## src/rtl/uart_tx_arbiter_pkg.sv

```systemverilog
// rtl/uart_tx_arbiter_pkg.sv - shared FSM encoding and defaults for the UART TX arbiter
package uart_tx_arbiter_pkg;

   // Arbiter FSM states, 2-bit encoding
   typedef enum logic [1:0] {
      ST_IDLE  = 2'd0,
      ST_START = 2'd1,
      ST_WAIT  = 2'd2
   } arb_state_t;

   localparam int DEFAULT_DATA_BITS      = 8;
   localparam int DEFAULT_TIMEOUT_CYCLES = 200000;

endpackage

```

## src/rtl/uart_tx_arbiter_rr_priority_picker.sv

```systemverilog
// rtl/uart_tx_arbiter_rr_priority_picker.sv - combinational round-robin picker starting at a pointer
module rr_priority_picker #(
   parameter int N_REQ = 4,
   parameter int PTR_W = 2
) (
   input  logic [N_REQ-1:0] req,
   input  logic [PTR_W-1:0] pointer,
   output logic [N_REQ-1:0] grant,
   output logic             valid
);

   localparam logic [PTR_W:0] N_W = (PTR_W+1)'(N_REQ);

   logic [PTR_W:0] idx;

   // Scan requesters from the pointer upward with wraparound; first hit wins
   always_comb begin
      grant = '0;
      valid = 1'b0;
      idx   = '0;
      for (int i = 0; i < N_REQ; i++) begin
         idx = {1'b0, pointer} + (PTR_W+1)'(i);
         if (idx >= N_W) begin
            idx = idx - N_W;
         end
         if (!valid && req[idx[PTR_W-1:0]]) begin
            grant[idx[PTR_W-1:0]] = 1'b1;
            valid = 1'b1;
         end
      end
   end

endmodule

```

## src/rtl/uart_tx_arbiter.sv

```systemverilog
// rtl/uart_tx_arbiter.sv - round-robin arbiter sharing one UART transmitter; optional watchdog via TX_ARB_TIMEOUT_EN
module uart_tx_arbiter
   import uart_tx_arbiter_pkg::*;
#(
   parameter int N_REQ          = 4,
   parameter int DATA_BITS      = DEFAULT_DATA_BITS,
   parameter int TIMEOUT_CYCLES = DEFAULT_TIMEOUT_CYCLES
) (
   input  logic                     i_clk,
   input  logic                     i_reset,
   input  logic [N_REQ-1:0]         i_req,
   input  logic [N_REQ*DATA_BITS-1:0] i_data,
   output logic [N_REQ-1:0]         o_grant,
   output logic [N_REQ-1:0]         o_ack,
   output logic                     o_tx_start,
   output logic [DATA_BITS-1:0]     o_tx_data,
   input  logic                     i_tx_done,
   output logic                     o_busy,
   output logic                     o_timeout
);

   localparam int PTR_W = $clog2(N_REQ);
   localparam logic [PTR_W-1:0] LAST_IDX = PTR_W'(N_REQ - 1);

   if (N_REQ < 2 || N_REQ > 8) begin : g_bad_n_req
      $error("uart_tx_arbiter: N_REQ must be 2..8");
   end
   if (TIMEOUT_CYCLES < 1) begin : g_bad_timeout
      $error("uart_tx_arbiter: TIMEOUT_CYCLES must be positive");
   end

   arb_state_t           state, state_next;
   logic [PTR_W-1:0]     pointer, pointer_next;
   logic [PTR_W-1:0]     owner, owner_next;
   logic [N_REQ-1:0]     pick_grant;
   logic                 pick_valid;
   logic [PTR_W-1:0]     pick_idx;
   logic [DATA_BITS-1:0] pick_data;
   logic [N_REQ-1:0]     grant_next, ack_next;
   logic                 start_next, busy_next, timeout_next;
   logic [DATA_BITS-1:0] data_next;
   logic [PTR_W-1:0]     owner_inc;

`ifdef TX_ARB_TIMEOUT_EN
   localparam int CNT_W = $clog2(TIMEOUT_CYCLES + 1);
   localparam logic [CNT_W-1:0] CNT_LIMIT = CNT_W'(TIMEOUT_CYCLES - 1);
   logic [CNT_W-1:0] cnt, cnt_next;
`endif

   rr_priority_picker #(
      .N_REQ (N_REQ),
      .PTR_W (PTR_W)
   ) u_picker (
      .req     (i_req),
      .pointer (pointer),
      .grant   (pick_grant),
      .valid   (pick_valid)
   );

   // Encode the one-hot winner to an index and select its character slice
   always_comb begin
      pick_idx  = '0;
      pick_data = '0;
      for (int k = 0; k < N_REQ; k++) begin
         if (pick_grant[k]) begin
            pick_idx  = PTR_W'(k);
            pick_data = i_data[k*DATA_BITS +: DATA_BITS];
         end
      end
   end

   assign owner_inc = (owner == LAST_IDX) ? '0 : owner + 1'b1;

   // Next-state and next-output logic; every output is registered below
   always_comb begin
      state_next   = state;
      pointer_next = pointer;
      owner_next   = owner;
      grant_next   = o_grant;
      data_next    = o_tx_data;
      ack_next     = '0;
      start_next   = 1'b0;
      timeout_next = 1'b0;
`ifdef TX_ARB_TIMEOUT_EN
      cnt_next     = cnt;
`endif
      case (state)
         ST_IDLE: begin
            if (pick_valid) begin
               owner_next = pick_idx;
               grant_next = pick_grant;
               data_next  = pick_data;
               start_next = 1'b1;
               state_next = ST_START;
            end
         end
         ST_START: begin
            state_next = ST_WAIT;
`ifdef TX_ARB_TIMEOUT_EN
            cnt_next   = '0;
`endif
         end
         ST_WAIT: begin
            if (i_tx_done) begin
               ack_next     = o_grant;
               pointer_next = owner_inc;
               grant_next   = '0;
               state_next   = ST_IDLE;
            end
`ifdef TX_ARB_TIMEOUT_EN
            else if (cnt == CNT_LIMIT) begin
               timeout_next = 1'b1;
               pointer_next = owner_inc;
               grant_next   = '0;
               state_next   = ST_IDLE;
            end else begin
               cnt_next = cnt + 1'b1;
            end
`endif
         end
         default: begin
            grant_next = '0;
            state_next = ST_IDLE;
         end
      endcase
      busy_next = (state_next != ST_IDLE);
   end

   // State and registered outputs; reset aborts any transfer without an ack
   always_ff @(posedge i_clk or posedge i_reset) begin
      if (i_reset) begin
         state      <= ST_IDLE;
         pointer    <= '0;
         owner      <= '0;
         o_grant    <= '0;
         o_ack      <= '0;
         o_tx_start <= 1'b0;
         o_tx_data  <= '0;
         o_busy     <= 1'b0;
`ifdef TX_ARB_TIMEOUT_EN
         o_timeout  <= 1'b0;
         cnt        <= '0;
`endif
      end else begin
         state      <= state_next;
         pointer    <= pointer_next;
         owner      <= owner_next;
         o_grant    <= grant_next;
         o_ack      <= ack_next;
         o_tx_start <= start_next;
         o_tx_data  <= data_next;
         o_busy     <= busy_next;
`ifdef TX_ARB_TIMEOUT_EN
         o_timeout  <= timeout_next;
         cnt        <= cnt_next;
`endif
      end
   end

`ifndef TX_ARB_TIMEOUT_EN
   assign o_timeout = 1'b0;
`endif

endmodule

```

## config.mk

```make
export PLATFORM = asap7
export DESIGN_NAME = uart_tx_arbiter
export DESIGN_NICKNAME = d
export VERILOG_FILES = /design/src/rtl/uart_tx_arbiter_pkg.sv /design/src/rtl/uart_tx_arbiter_rr_priority_picker.sv /design/src/rtl/uart_tx_arbiter.sv
export SDC_FILE = /design/constraint.sdc
export NUM_CORES = 1
export LEC_CHECK = 0
export BUFFER_PORTS_ARGS = -buffer_cell BUFx4_ASAP7_75t_R
export CORE_MARGIN = 2
export CORE_UTILIZATION = 45
export CORNER = TC
export CTS_CLUSTER_DIAMETER = 10
export DETAILED_ROUTE_END_ITERATION = 8
export HOLD_SLACK_MARGIN = 6.0
export PLACE_DENSITY = 0.77
export SLEW_MARGIN = 20
export SYNTH_ARGS = -nofsm -noshare
export SYNTH_HDL_FRONTEND = slang
export SYNTH_SLANG_ARGS = --single-unit
```

## constraint.sdc

```tcl
# times in ps, capacitances in fF
create_clock -name i_clk -period 300 [get_ports i_clk]
set_input_delay 30 -clock i_clk [delete_from_list [all_inputs] [get_ports i_clk]]
set_output_delay 30 -clock i_clk [all_outputs]
set_load 3 [all_outputs]
```

# Word level (Yosys, flattened, before mapping)
# Index checks and enable logic that the tools add are counted.
# totals
out_inout_bits,19
register_bits,24
# op_classes
add_sub_neg,8
reduce_logical,15
n_bitwise,4
eq_ne,5
muxes,46
order_cmp,12
# ops
cell,count
4-bit two-way mux,8
8-bit two-way mux,4
2-bit two-way mux,9
1-bit two-way mux,15
2-bit by 3-bit less-than comparator with 1-bit output (second input constant),4
4-bit OR,3
4-bit one-hot mux with 3 select lines,1
3-bit greater-or-equal comparator (second input constant),3
1-bit binary-select mux with 2-bit select,4
1-bit demux with 2-bit select,4
2-bit by 1-bit greater-or-equal comparator with 1-bit output (second input constant),4
2-bit by 1-bit subtractor with 2-bit output (second input constant),4
1-bit logical AND,7
2-bit by 2-bit adder with 3-bit output (second input constant),2
2-bit one-hot mux with 3 select lines,1
2-bit == test (second input constant),2
2-bit inequality test (second input constant),2
2-bit AND reduction,2
2-bit by 1-bit adder with 3-bit output (second input constant),1
2-bit by 3-bit greater-or-equal comparator with 1-bit output (second input constant),1
1-bit logical NOT,3
3-bit AND reduction,1
2-bit by 1-bit adder with 2-bit output (second input constant),1
2-bit by 1-bit == test with 1-bit output (second input constant),1
3 further kinds,3

# Logic depth before layout (Yosys ltp)
# Gate-level depths: netlist of the first run.
# logic_depth
word_depth,18
depth_mapped,7
depth_no_buf,6

# By module
# A second synthesis of the first run with hierarchy kept.
# unflattened
cells_unflattened,151
hier_area_um2,20.602
# by_module_without_submodules
module,area_per_inst_um2,seq_area_each_um2,instances,cells_per_inst
uart_tx_arbiter,18.444,8.719,1,131
rr_priority_picker,2.158,0.000,1,20

# Worst setup path after synthesis of the first run
# No wires, ideal clock.
# synth_timing
path_type,reg2reg
start,reg pointer[0]
end,reg o_tx_data[0]
path_buffers,1
t_arrival_ps,211.7
path_stages_with_launch,7
setup_ps,28.5
setup_slack_ps,59.8
required_time_ps,271.5
synth_period_minus_slack_ps,240.2
cell_sequence,DFFASRHQNx1 BUFx3 AO21x1 AO21x1 AO21x1 OA222x2 AOI22x1
# synth_via
elab_chain_len,18
word_cells_on_any_way,65
cone_classes,add/sub (7); order compare (12); mux (32); bitwise (3); reduce/logical (11)
# synth_rtl
element,line,source
from (decl),uart_tx_arbiter.sv:33,"logic [PTR_W-1:0] pointer, pointer_next;"
from (signal assigned),uart_tx_arbiter.sv:146,pointer <= pointer_next;
branches (longest 18 deep; another with 2-bit by 1-bit adder with 3-bit output),-,
to (signal assigned),uart_tx_arbiter.sv:151,o_tx_data <= data_next;
to (decl),uart_tx_arbiter.sv:16,"output logic [DATA_BITS-1:0] o_tx_data,"
# Several ways; the timed one is not identified. The select of a mux whose other input is x is not followed.
# A chain may end at the register's enable or synchronous reset.

# Final worst setup path of the first run
# layout_timing
start,reg pointer[1]
end,reg o_tx_data[1]
# Same word-level chain as after synthesis.

==> summary.md, run 1 <==
- post-layout utilization of the core: 68.09%
- vias per cell: 5.823
- crit path max fanout: 9
- synth warn: 1
- worst min-delay path class: input pin to flop
- share of post-route cells with drive strength above 1: 36.80%
- setup repair after global routing missed its margin: false
- max capacitance violation total: 0
- hold_sp: i_tx_done
- Worst Hold Endpoint: state[1]
- detailed-router iteration count before antenna repair: 2
- min cycle time layout: 272.2 ps
- clock sinks: 23
- relative max-transition margin: 38.86%
- Pleak: 18.87 nW
- slew at the pin closest to its max-slew limit: 195.6 ps
- fin nets: 271
- peak clock frequency supported by timing: 3674 MHz
- maximum clock insertion buffer count: 2
- largest net degree at the start of global routing: 24
- Worst Setup End Kind: flop
- total overflow reported by the global router: 0
- Gate Count Post-Synth: 150
- later-pin clock latency in the skew report: 48 ps
- Crit Reg-Reg Endpoint: o_tx_data[1]
- CP Data Required Time: 333 ps
- worst vdd rail ir drop: 0.005066 V
- Cell Rows: 23
- Worst Hold Depth: 3
- Die Width: 10.64 um
- source of the worst register-to-register timing path: pointer[1]
- Critical Path Source Type: flop
- clock-pin slew on the worst setup and hold paths: 36 ps
- Antenna diodes: 0
- register-to-register path setup slack: 28 ps
- Post-CTS Setup Bufs: 0
- sequential cell area fraction in the yosys report: 44.00%
- clock root cell: BUFx2
- # H-tree levels: 1
- Worst Setup Path Type: flop to flop
- register bit count reported by yosys: 23
- Tcrit/Tclk final: 90.72%
- final count of hold timing violations: 0
- footprint of the flip-flops and latches: 8.719 um^2
- total power: 503.6 uW
- floorplan core area: 40.58 um^2
- vias in the first global route: 1546
- worst hold slack after final layout: 14.53 ps
- post-route insts no fill: 277
- number of fillers in the final layout: 228
- outcome: complete, no violations
- I/O pin cnt: 58
- power density of the placed cells: 18230 nW/um^2
- Mapped Area: 19.81 um^2
- Synth cell types: 28
- I/O Buffers: 56
- total wire length: 486 um
- cells resized by post-CTS repair: 0
- Vert. Die Dim: 10.64 um
- aggregate global-route resource usage: 5.316%
- final setup violating endpoints: 0
- arrival time worst endpoint: 305 ps
- number of buffers created by CTS: 3
- post-placement cell count: 266
- final max-slew violation count: 0
- Worst Clk Skew: 3.818 ps
- clock tree from TritonCTS: done
- Layout Area Growth over Synthesis: 39.44%
- total DRC errors in the routed layout: 0
- routed wire length per instance: 1.755 um
- first-pass GRT wire length: 757 um
- Final GP Congestion: 0.4992
- DRT iter0 DRCs: 23
- via count: 1613
- Initial Utilization: 48.83%
- placed wire-length estimate: 410.2 um
- multi-input combinational cell area: 7.757 um^2
- area enclosed by the die boundary: 113.1 um^2
- number of cells on the worst reg-to-reg path: 5
- Antenna Violating Nets Remaining: 0
- setup tns final: 0 ps
- synthesized area divided by synthesized cell count: 0.1321 um^2
- cts-stage hold buffer count: 6
metal layers:
| metal | part of all wire (%) | global-route usage (%) | up-vias | wire length, um |
|---|---|---|---|---|
| M7 | 0 | 0 | - | 0 |
| M6 | 0 | 0 | 0 | 0 |
| M5 | 13 | 4.341 | 2 | 63 |
| M4 | 7.8 | 1.360 | 50 | 38 |
| M3 | 48 | 10.84 | 107 | 235 |
| M2 | 30 | 9.554 | 831 | 148 |
| M1 | - | - | 623 | - |
kinds of logic (layout without fill, tap and decap cells):
| kind of cell | Yosys count | after routing | share of synthesized area (%) |
|---|---|---|---|
| AND/OR/NAND/NOR | 19 | 19 | 8.683 |
| XOR/XNOR | 1 | 1 | 0.8094 |
| AO/OA/AOI/OAI | 47 | 47 | 29.65 |
| flip-flops | 23 | 23 | 44.00 |
| buffers and inverters | 58 | 117 | 16.41 |
| other | 2 | 24 | 0.4415 |
worst max-delay path by stage:
stage | start | endpoint | slack (ps) | cells past startpoint
global placement | pointer[0] | o_tx_data[3] | 35 | 5
CTS | pointer[0] | o_tx_data[0] | 28 | 5
detailed placement | pointer[0] | o_tx_data[0] | 32 | 5
global route | pointer[0] | o_tx_data[7] | 20 | 5
floorplan | pointer[0] | o_tx_data[0] | 60 | 6
finish | pointer[1] | o_tx_data[1] | 28 | 5
through the flow:
stage                     cell area [um^2]  setup WS [ps]
after global placement               26.83          35.27
after detailed placement             26.83          31.96
after CTS                            27.56          27.96
after global routing                 27.63          19.93
after floorplan                      20.78          59.80
final                                27.63          27.83
worst max-delay path, cell delays in order (launching register included):
cell and delay [ps]:
DFFASRHQNx1 93, AO21x1 34, AO221x1 51, INVx1 27, AO221x1 31, OA22x2 22
power by group:
part           switching [mW]  internal (mW)
sequential             0.0394          0.140
combinational           0.148          0.137
clock                  0.0261         0.0137
total                   0.213          0.290
synthesized netlist by cell type:
cell type,number,area [um^2]
INVx1,48,2.100
DFFASRHQNx1,23,8.719
AOI21x1,10,1.166
AO21x1,9,0.7873
AOI22x1,7,1.021
OA222x2,7,1.225
NOR2x1,6,0.5249
AO32x1,5,0.5832
NAND2x1,5,0.4374
OR3x1,4,0.3499
BUFx2,3,0.2187
BUFx6f,3,0.4374
OA21x2,3,0.3062
AO221x1,2,0.2916
OAI21x1,2,0.2333
AND2x2,1,0.08748
AND3x1,1,0.08748
BUFx12f,1,0.2624
BUFx3,1,0.08748
INVx2,1,0.05832
INVx4,1,0.08748
NAND2x2,1,0.1458
OA211x2,1,0.1166
OA22x2,1,0.1458
OR2x2,1,0.08748
TIEHIx1,1,0.04374
TIELOx1,1,0.04374
XOR2x2,1,0.1604
flip-flops by register name, indices dropped and copies added, names as in the netlist:
signal / flops
o_grant: 4
o_tx_data: 8
pointer: 2
state: 2
o_ack: 4
owner: 2
o_busy: 1
layout by cell type, fill, tap and decap left out:
master	n
BUFx4	56
INVx1	48
DFFASRHQNx1	23
TIEHIx1	23
BUFx2	11
AOI21x1	10
AO21x1	9
OA222x2	7
AOI22x1	7
NOR2x1	6
NAND2x1	5
AO32x1	5
OR3x1	4
OA21x2	3
OAI21x1	2
AO221x1	2
OR2x2	1
AND2x2	1
NAND2x2	1
INVx4	1
INVx2	1
OA211x2	1
XOR2x2	1
AND3x1	1
OA22x2	1
TIELOx1	1
layout make-up:
cell class	count	area share, %
tap	46	4.855
timing repair buffer	63	22.53
sequential	23	31.56
multi-input combinational	67	28.07
clock buffer	4	1.055
inverter	50	8.127
tie	24	3.799
Note: power is estimated with default switching activity, not from simulation.
==> run 2: changes to the inputs <==
CORE_UTILIZATION = 50   (was 45)
PLACE_DENSITY = 0.84   (was 0.77)
==> run 2 against run 1 <==
Net effect: clock skew is 1.2 ps higher; fmax rose by 0.93%; non-clock buffer count rose by 2; critical path type unchanged; critical endpoint unchanged; largest cell class unchanged; largest power group unchanged.
==> summary.md, run 2 (synthesis gave the netlist of run 1 again) <==
- post-route insts no fill: 277, unchanged
- worst-path cell with the longest stage delay: DFFASRHQNx1, unchanged
- max capacitance violation total: 0, unchanged
- relative contribution of combinational cells to total power: 57.3%, was 56.5%
- outcome: complete, no violations, unchanged
- Worst Clk Skew: 5.025 ps, was 3.818 ps
- Post-CTS Setup Bufs: 0, unchanged
- Antenna diodes: 0, unchanged
- later-pin clock latency in the skew report: 50 ps, was 48 ps
- Layout Area Growth over Synthesis: 40.10%, was 39.44%
- peak clock frequency supported by timing: 3708 MHz, was 3674 MHz
- worst min-delay path class: input pin to flop, unchanged
- setup tns final: 0 ps, unchanged
- via count: 1675, was 1613
- Die Width: 10.30 um, was 10.64 um
- Critical Path Stages: 5, unchanged
- max FFs per register: 8, unchanged
- Buf/Inv on CP: 1, unchanged
- worst vdd rail ir drop: 0.005499 V, was 0.005066 V
- proportion of total power due to net switching: 42.78%, was 42.38%
- vias in the first global route: 1697, was 1546
- final setup violating endpoints: 0, unchanged
- # H-tree levels: 1, unchanged
- post-placement cell count: 266, unchanged
- power density of the placed cells: 18430 nW/um^2, was 18230 nW/um^2
- switching power: 218.9 uW, was 213.4 uW
- min cycle time layout: 269.7 ps, was 272.2 ps
- vias per cell: 6.047, was 5.823
- most frequent cells in the layout: 56 x BUFx4, 48 x INVx1, 23 x DFFASRHQNx1, 23 x TIEHIx1, was 56 x BUFx4, 48 x INVx1, 23 x DFFASRHQNx1, 23 x TIEHIx1, 11 x BUFx2
- setup repair after global routing missed its margin: false, unchanged
- total DRC errors in the routed layout: 0, unchanged
- I/O pin cnt: 58, unchanged
- detailed-router iteration count before antenna repair: 3, was 2
- family with the most delay on the worst path: compound AO/OA/AOI/OAI gates, unchanged
- CP Data Required Time: 335 ps, was 333 ps
- Cell Rows: 22, was 23
- area enclosed by the die boundary: 106.0 um^2, was 113.1 um^2
- clock root cell: BUFx2, unchanged
- Pleak: 19.12 nW, was 18.87 nW
- cell-by-cell listing of the critical path: AO21x1 -> AO221x1 -> INVx1 -> AO221x1 -> OA22x2, unchanged
- final max-slew violation count: 0, unchanged
- crit path max fanout: 9, unchanged
- share of total power in sequential cells: 34.5%, was 35.6%
- clock-pin slew on the worst setup and hold paths: 43 ps, was 36 ps
- number of cells on the worst reg-to-reg path: 5, unchanged
- power share of the clock group: 8.2%, was 7.9%
- register ranked first by flip-flop count: o_tx_data, unchanged
- number of buffers created by CTS: 3, unchanged
- leading cell type in the layout, fill and taps excluded: BUFx4, unchanged
- DRT iter0 DRCs: 36, was 23
- internal power summed over all cells: 292.8 uW, was 290.1 uW
- Antenna Violating Nets Remaining: 0, unchanged
- slew at the pin closest to its max-slew limit: 191.9 ps, was 195.6 ps
- registers with the most flip-flops: o_tx_data x8, o_ack x4, o_grant x4, unchanged
- placed wire-length estimate: 422.4 um, was 410.2 um
- arrival time worst endpoint: 305 ps, about the same
- Initial Utilization: 53.72%, was 48.83%
- Worst Hold Depth: 3, unchanged
- CP dominant cell by count: AO221x1, unchanged
- Final GP Congestion: 0.5093, was 0.4992
- Worst Setup Path Type: flop to flop, unchanged
- fin nets: 273, was 271
- Vert. Die Dim: 10.30 um, was 10.64 um
- relative max-transition margin: 40.03%, was 38.86%
- total overflow reported by the global router: 0, unchanged
- Tcrit/Tclk final: 89.89%, was 90.72%
- Worst Setup End Kind: flop, unchanged
- maximum clock insertion buffer count: 2, unchanged
- floorplan core area: 36.89 um^2, was 40.58 um^2
- share of post-route cells with drive strength above 1: 37.34%, was 36.80%
- I/O Buffers: 56, unchanged
- final count of hold timing violations: 0, unchanged
- clock sinks: 23, unchanged
- total wire length: 493 um, was 486 um
- Critical Path Source Type: flop, unchanged
- clock tree from TritonCTS: done, unchanged
- largest net degree at the start of global routing: 24, unchanged
- routed wire length per instance: 1.780 um, was 1.755 um
- first-pass GRT wire length: 800 um, was 757 um
- aggregate global-route resource usage: 5.751%, was 5.316%
- Critical Path Max Stage Delay: 94 ps, was 93 ps
[run 2: cell types whose count changed in the layout (fill, tap and decap cells not counted)]
cell / before / now
INVx4: 1 / 2
BUFx3: 0 / 2
BUFx2: 11 / 10
[run 2: repair_timing]
action / CTS / global route
endpoints found under the hold margin: 6 / 1
hold buffers: 6 / 1
resized for setup: 0 / 0
[run 2: tightest hold or removal path, stage by stage]
cell     delay (ps)
BUFx4            20
OR3x1            19
OAI21x1          11
[run 2: cell type report]
type / instances / area, um^2
well taps: 44 / 1.283
clock inverters: 1 / 0.08748
inverters: 50 / 2.245
tie cells: 24 / 1.050
clock buffers: 3 / 0.2187
fillers: 193 / 9.127
flip-flops and latches: 23 / 8.719
multi-input cells: 67 / 7.757
repair buffers: 65 / 6.401
[run 2: through the flow]
| step | hold slack (ps) | util, % | area, um^2 | power, mW | worst slack, ps |
|---|---|---|---|---|---|
| after floorplan | 39.54 | - | 20.78 | 0.4038 | 59.80 |
| after global placement | 56.95 | 73.04 | 26.94 | 0.4670 | 45.34 |
| after detailed placement | 57.27 | 73.04 | 26.94 | 0.4734 | 40.43 |
| after CTS | 6.142 | 75.06 | 27.69 | 0.5132 | 31.53 |
| after global routing | 7.891 | 75.26 | 27.76 | 0.5336 | 22.64 |
| final | 10.37 | 75.26 | 27.76 | 0.5117 | 30.33 |
[run 2: worst paths after layout]
path	startpoint	endpoint	slack, ps
max	pointer[1]	o_tx_data[1]	30
min	i_tx_done	state[1]	10
max reg2reg	pointer[1]	o_tx_data[1]	30
min reg2reg	o_tx_data[6]	o_tx_data[6]	55
max in group asynchronous	i_reset	o_tx_data[1]	237
min in group asynchronous	i_reset	o_ack[2]	28
[run 2: power groups by stage]
stage,Combinational (mW),Clock (mW),Sequential (mW)
floorplan,0.235,0,0.169
global placement,0.288,0,0.179
finish,0.293,0.0417,0.177
detailed placement,0.293,0,0.181
global route,0.309,0.0448,0.180
CTS,0.295,0.0417,0.177
[run 2: per-layer routing]
layer | wire [um] | up-vias | track usage (%)
M7 | 0 | - | 0
M6 | 0 | 0 | 0
M5 | 70 | 0 | 5.305
M4 | 46 | 58 | 1.300
M3 | 240 | 144 | 11.59
M2 | 136 | 846 | 10.08
M1 | - | 627 | -
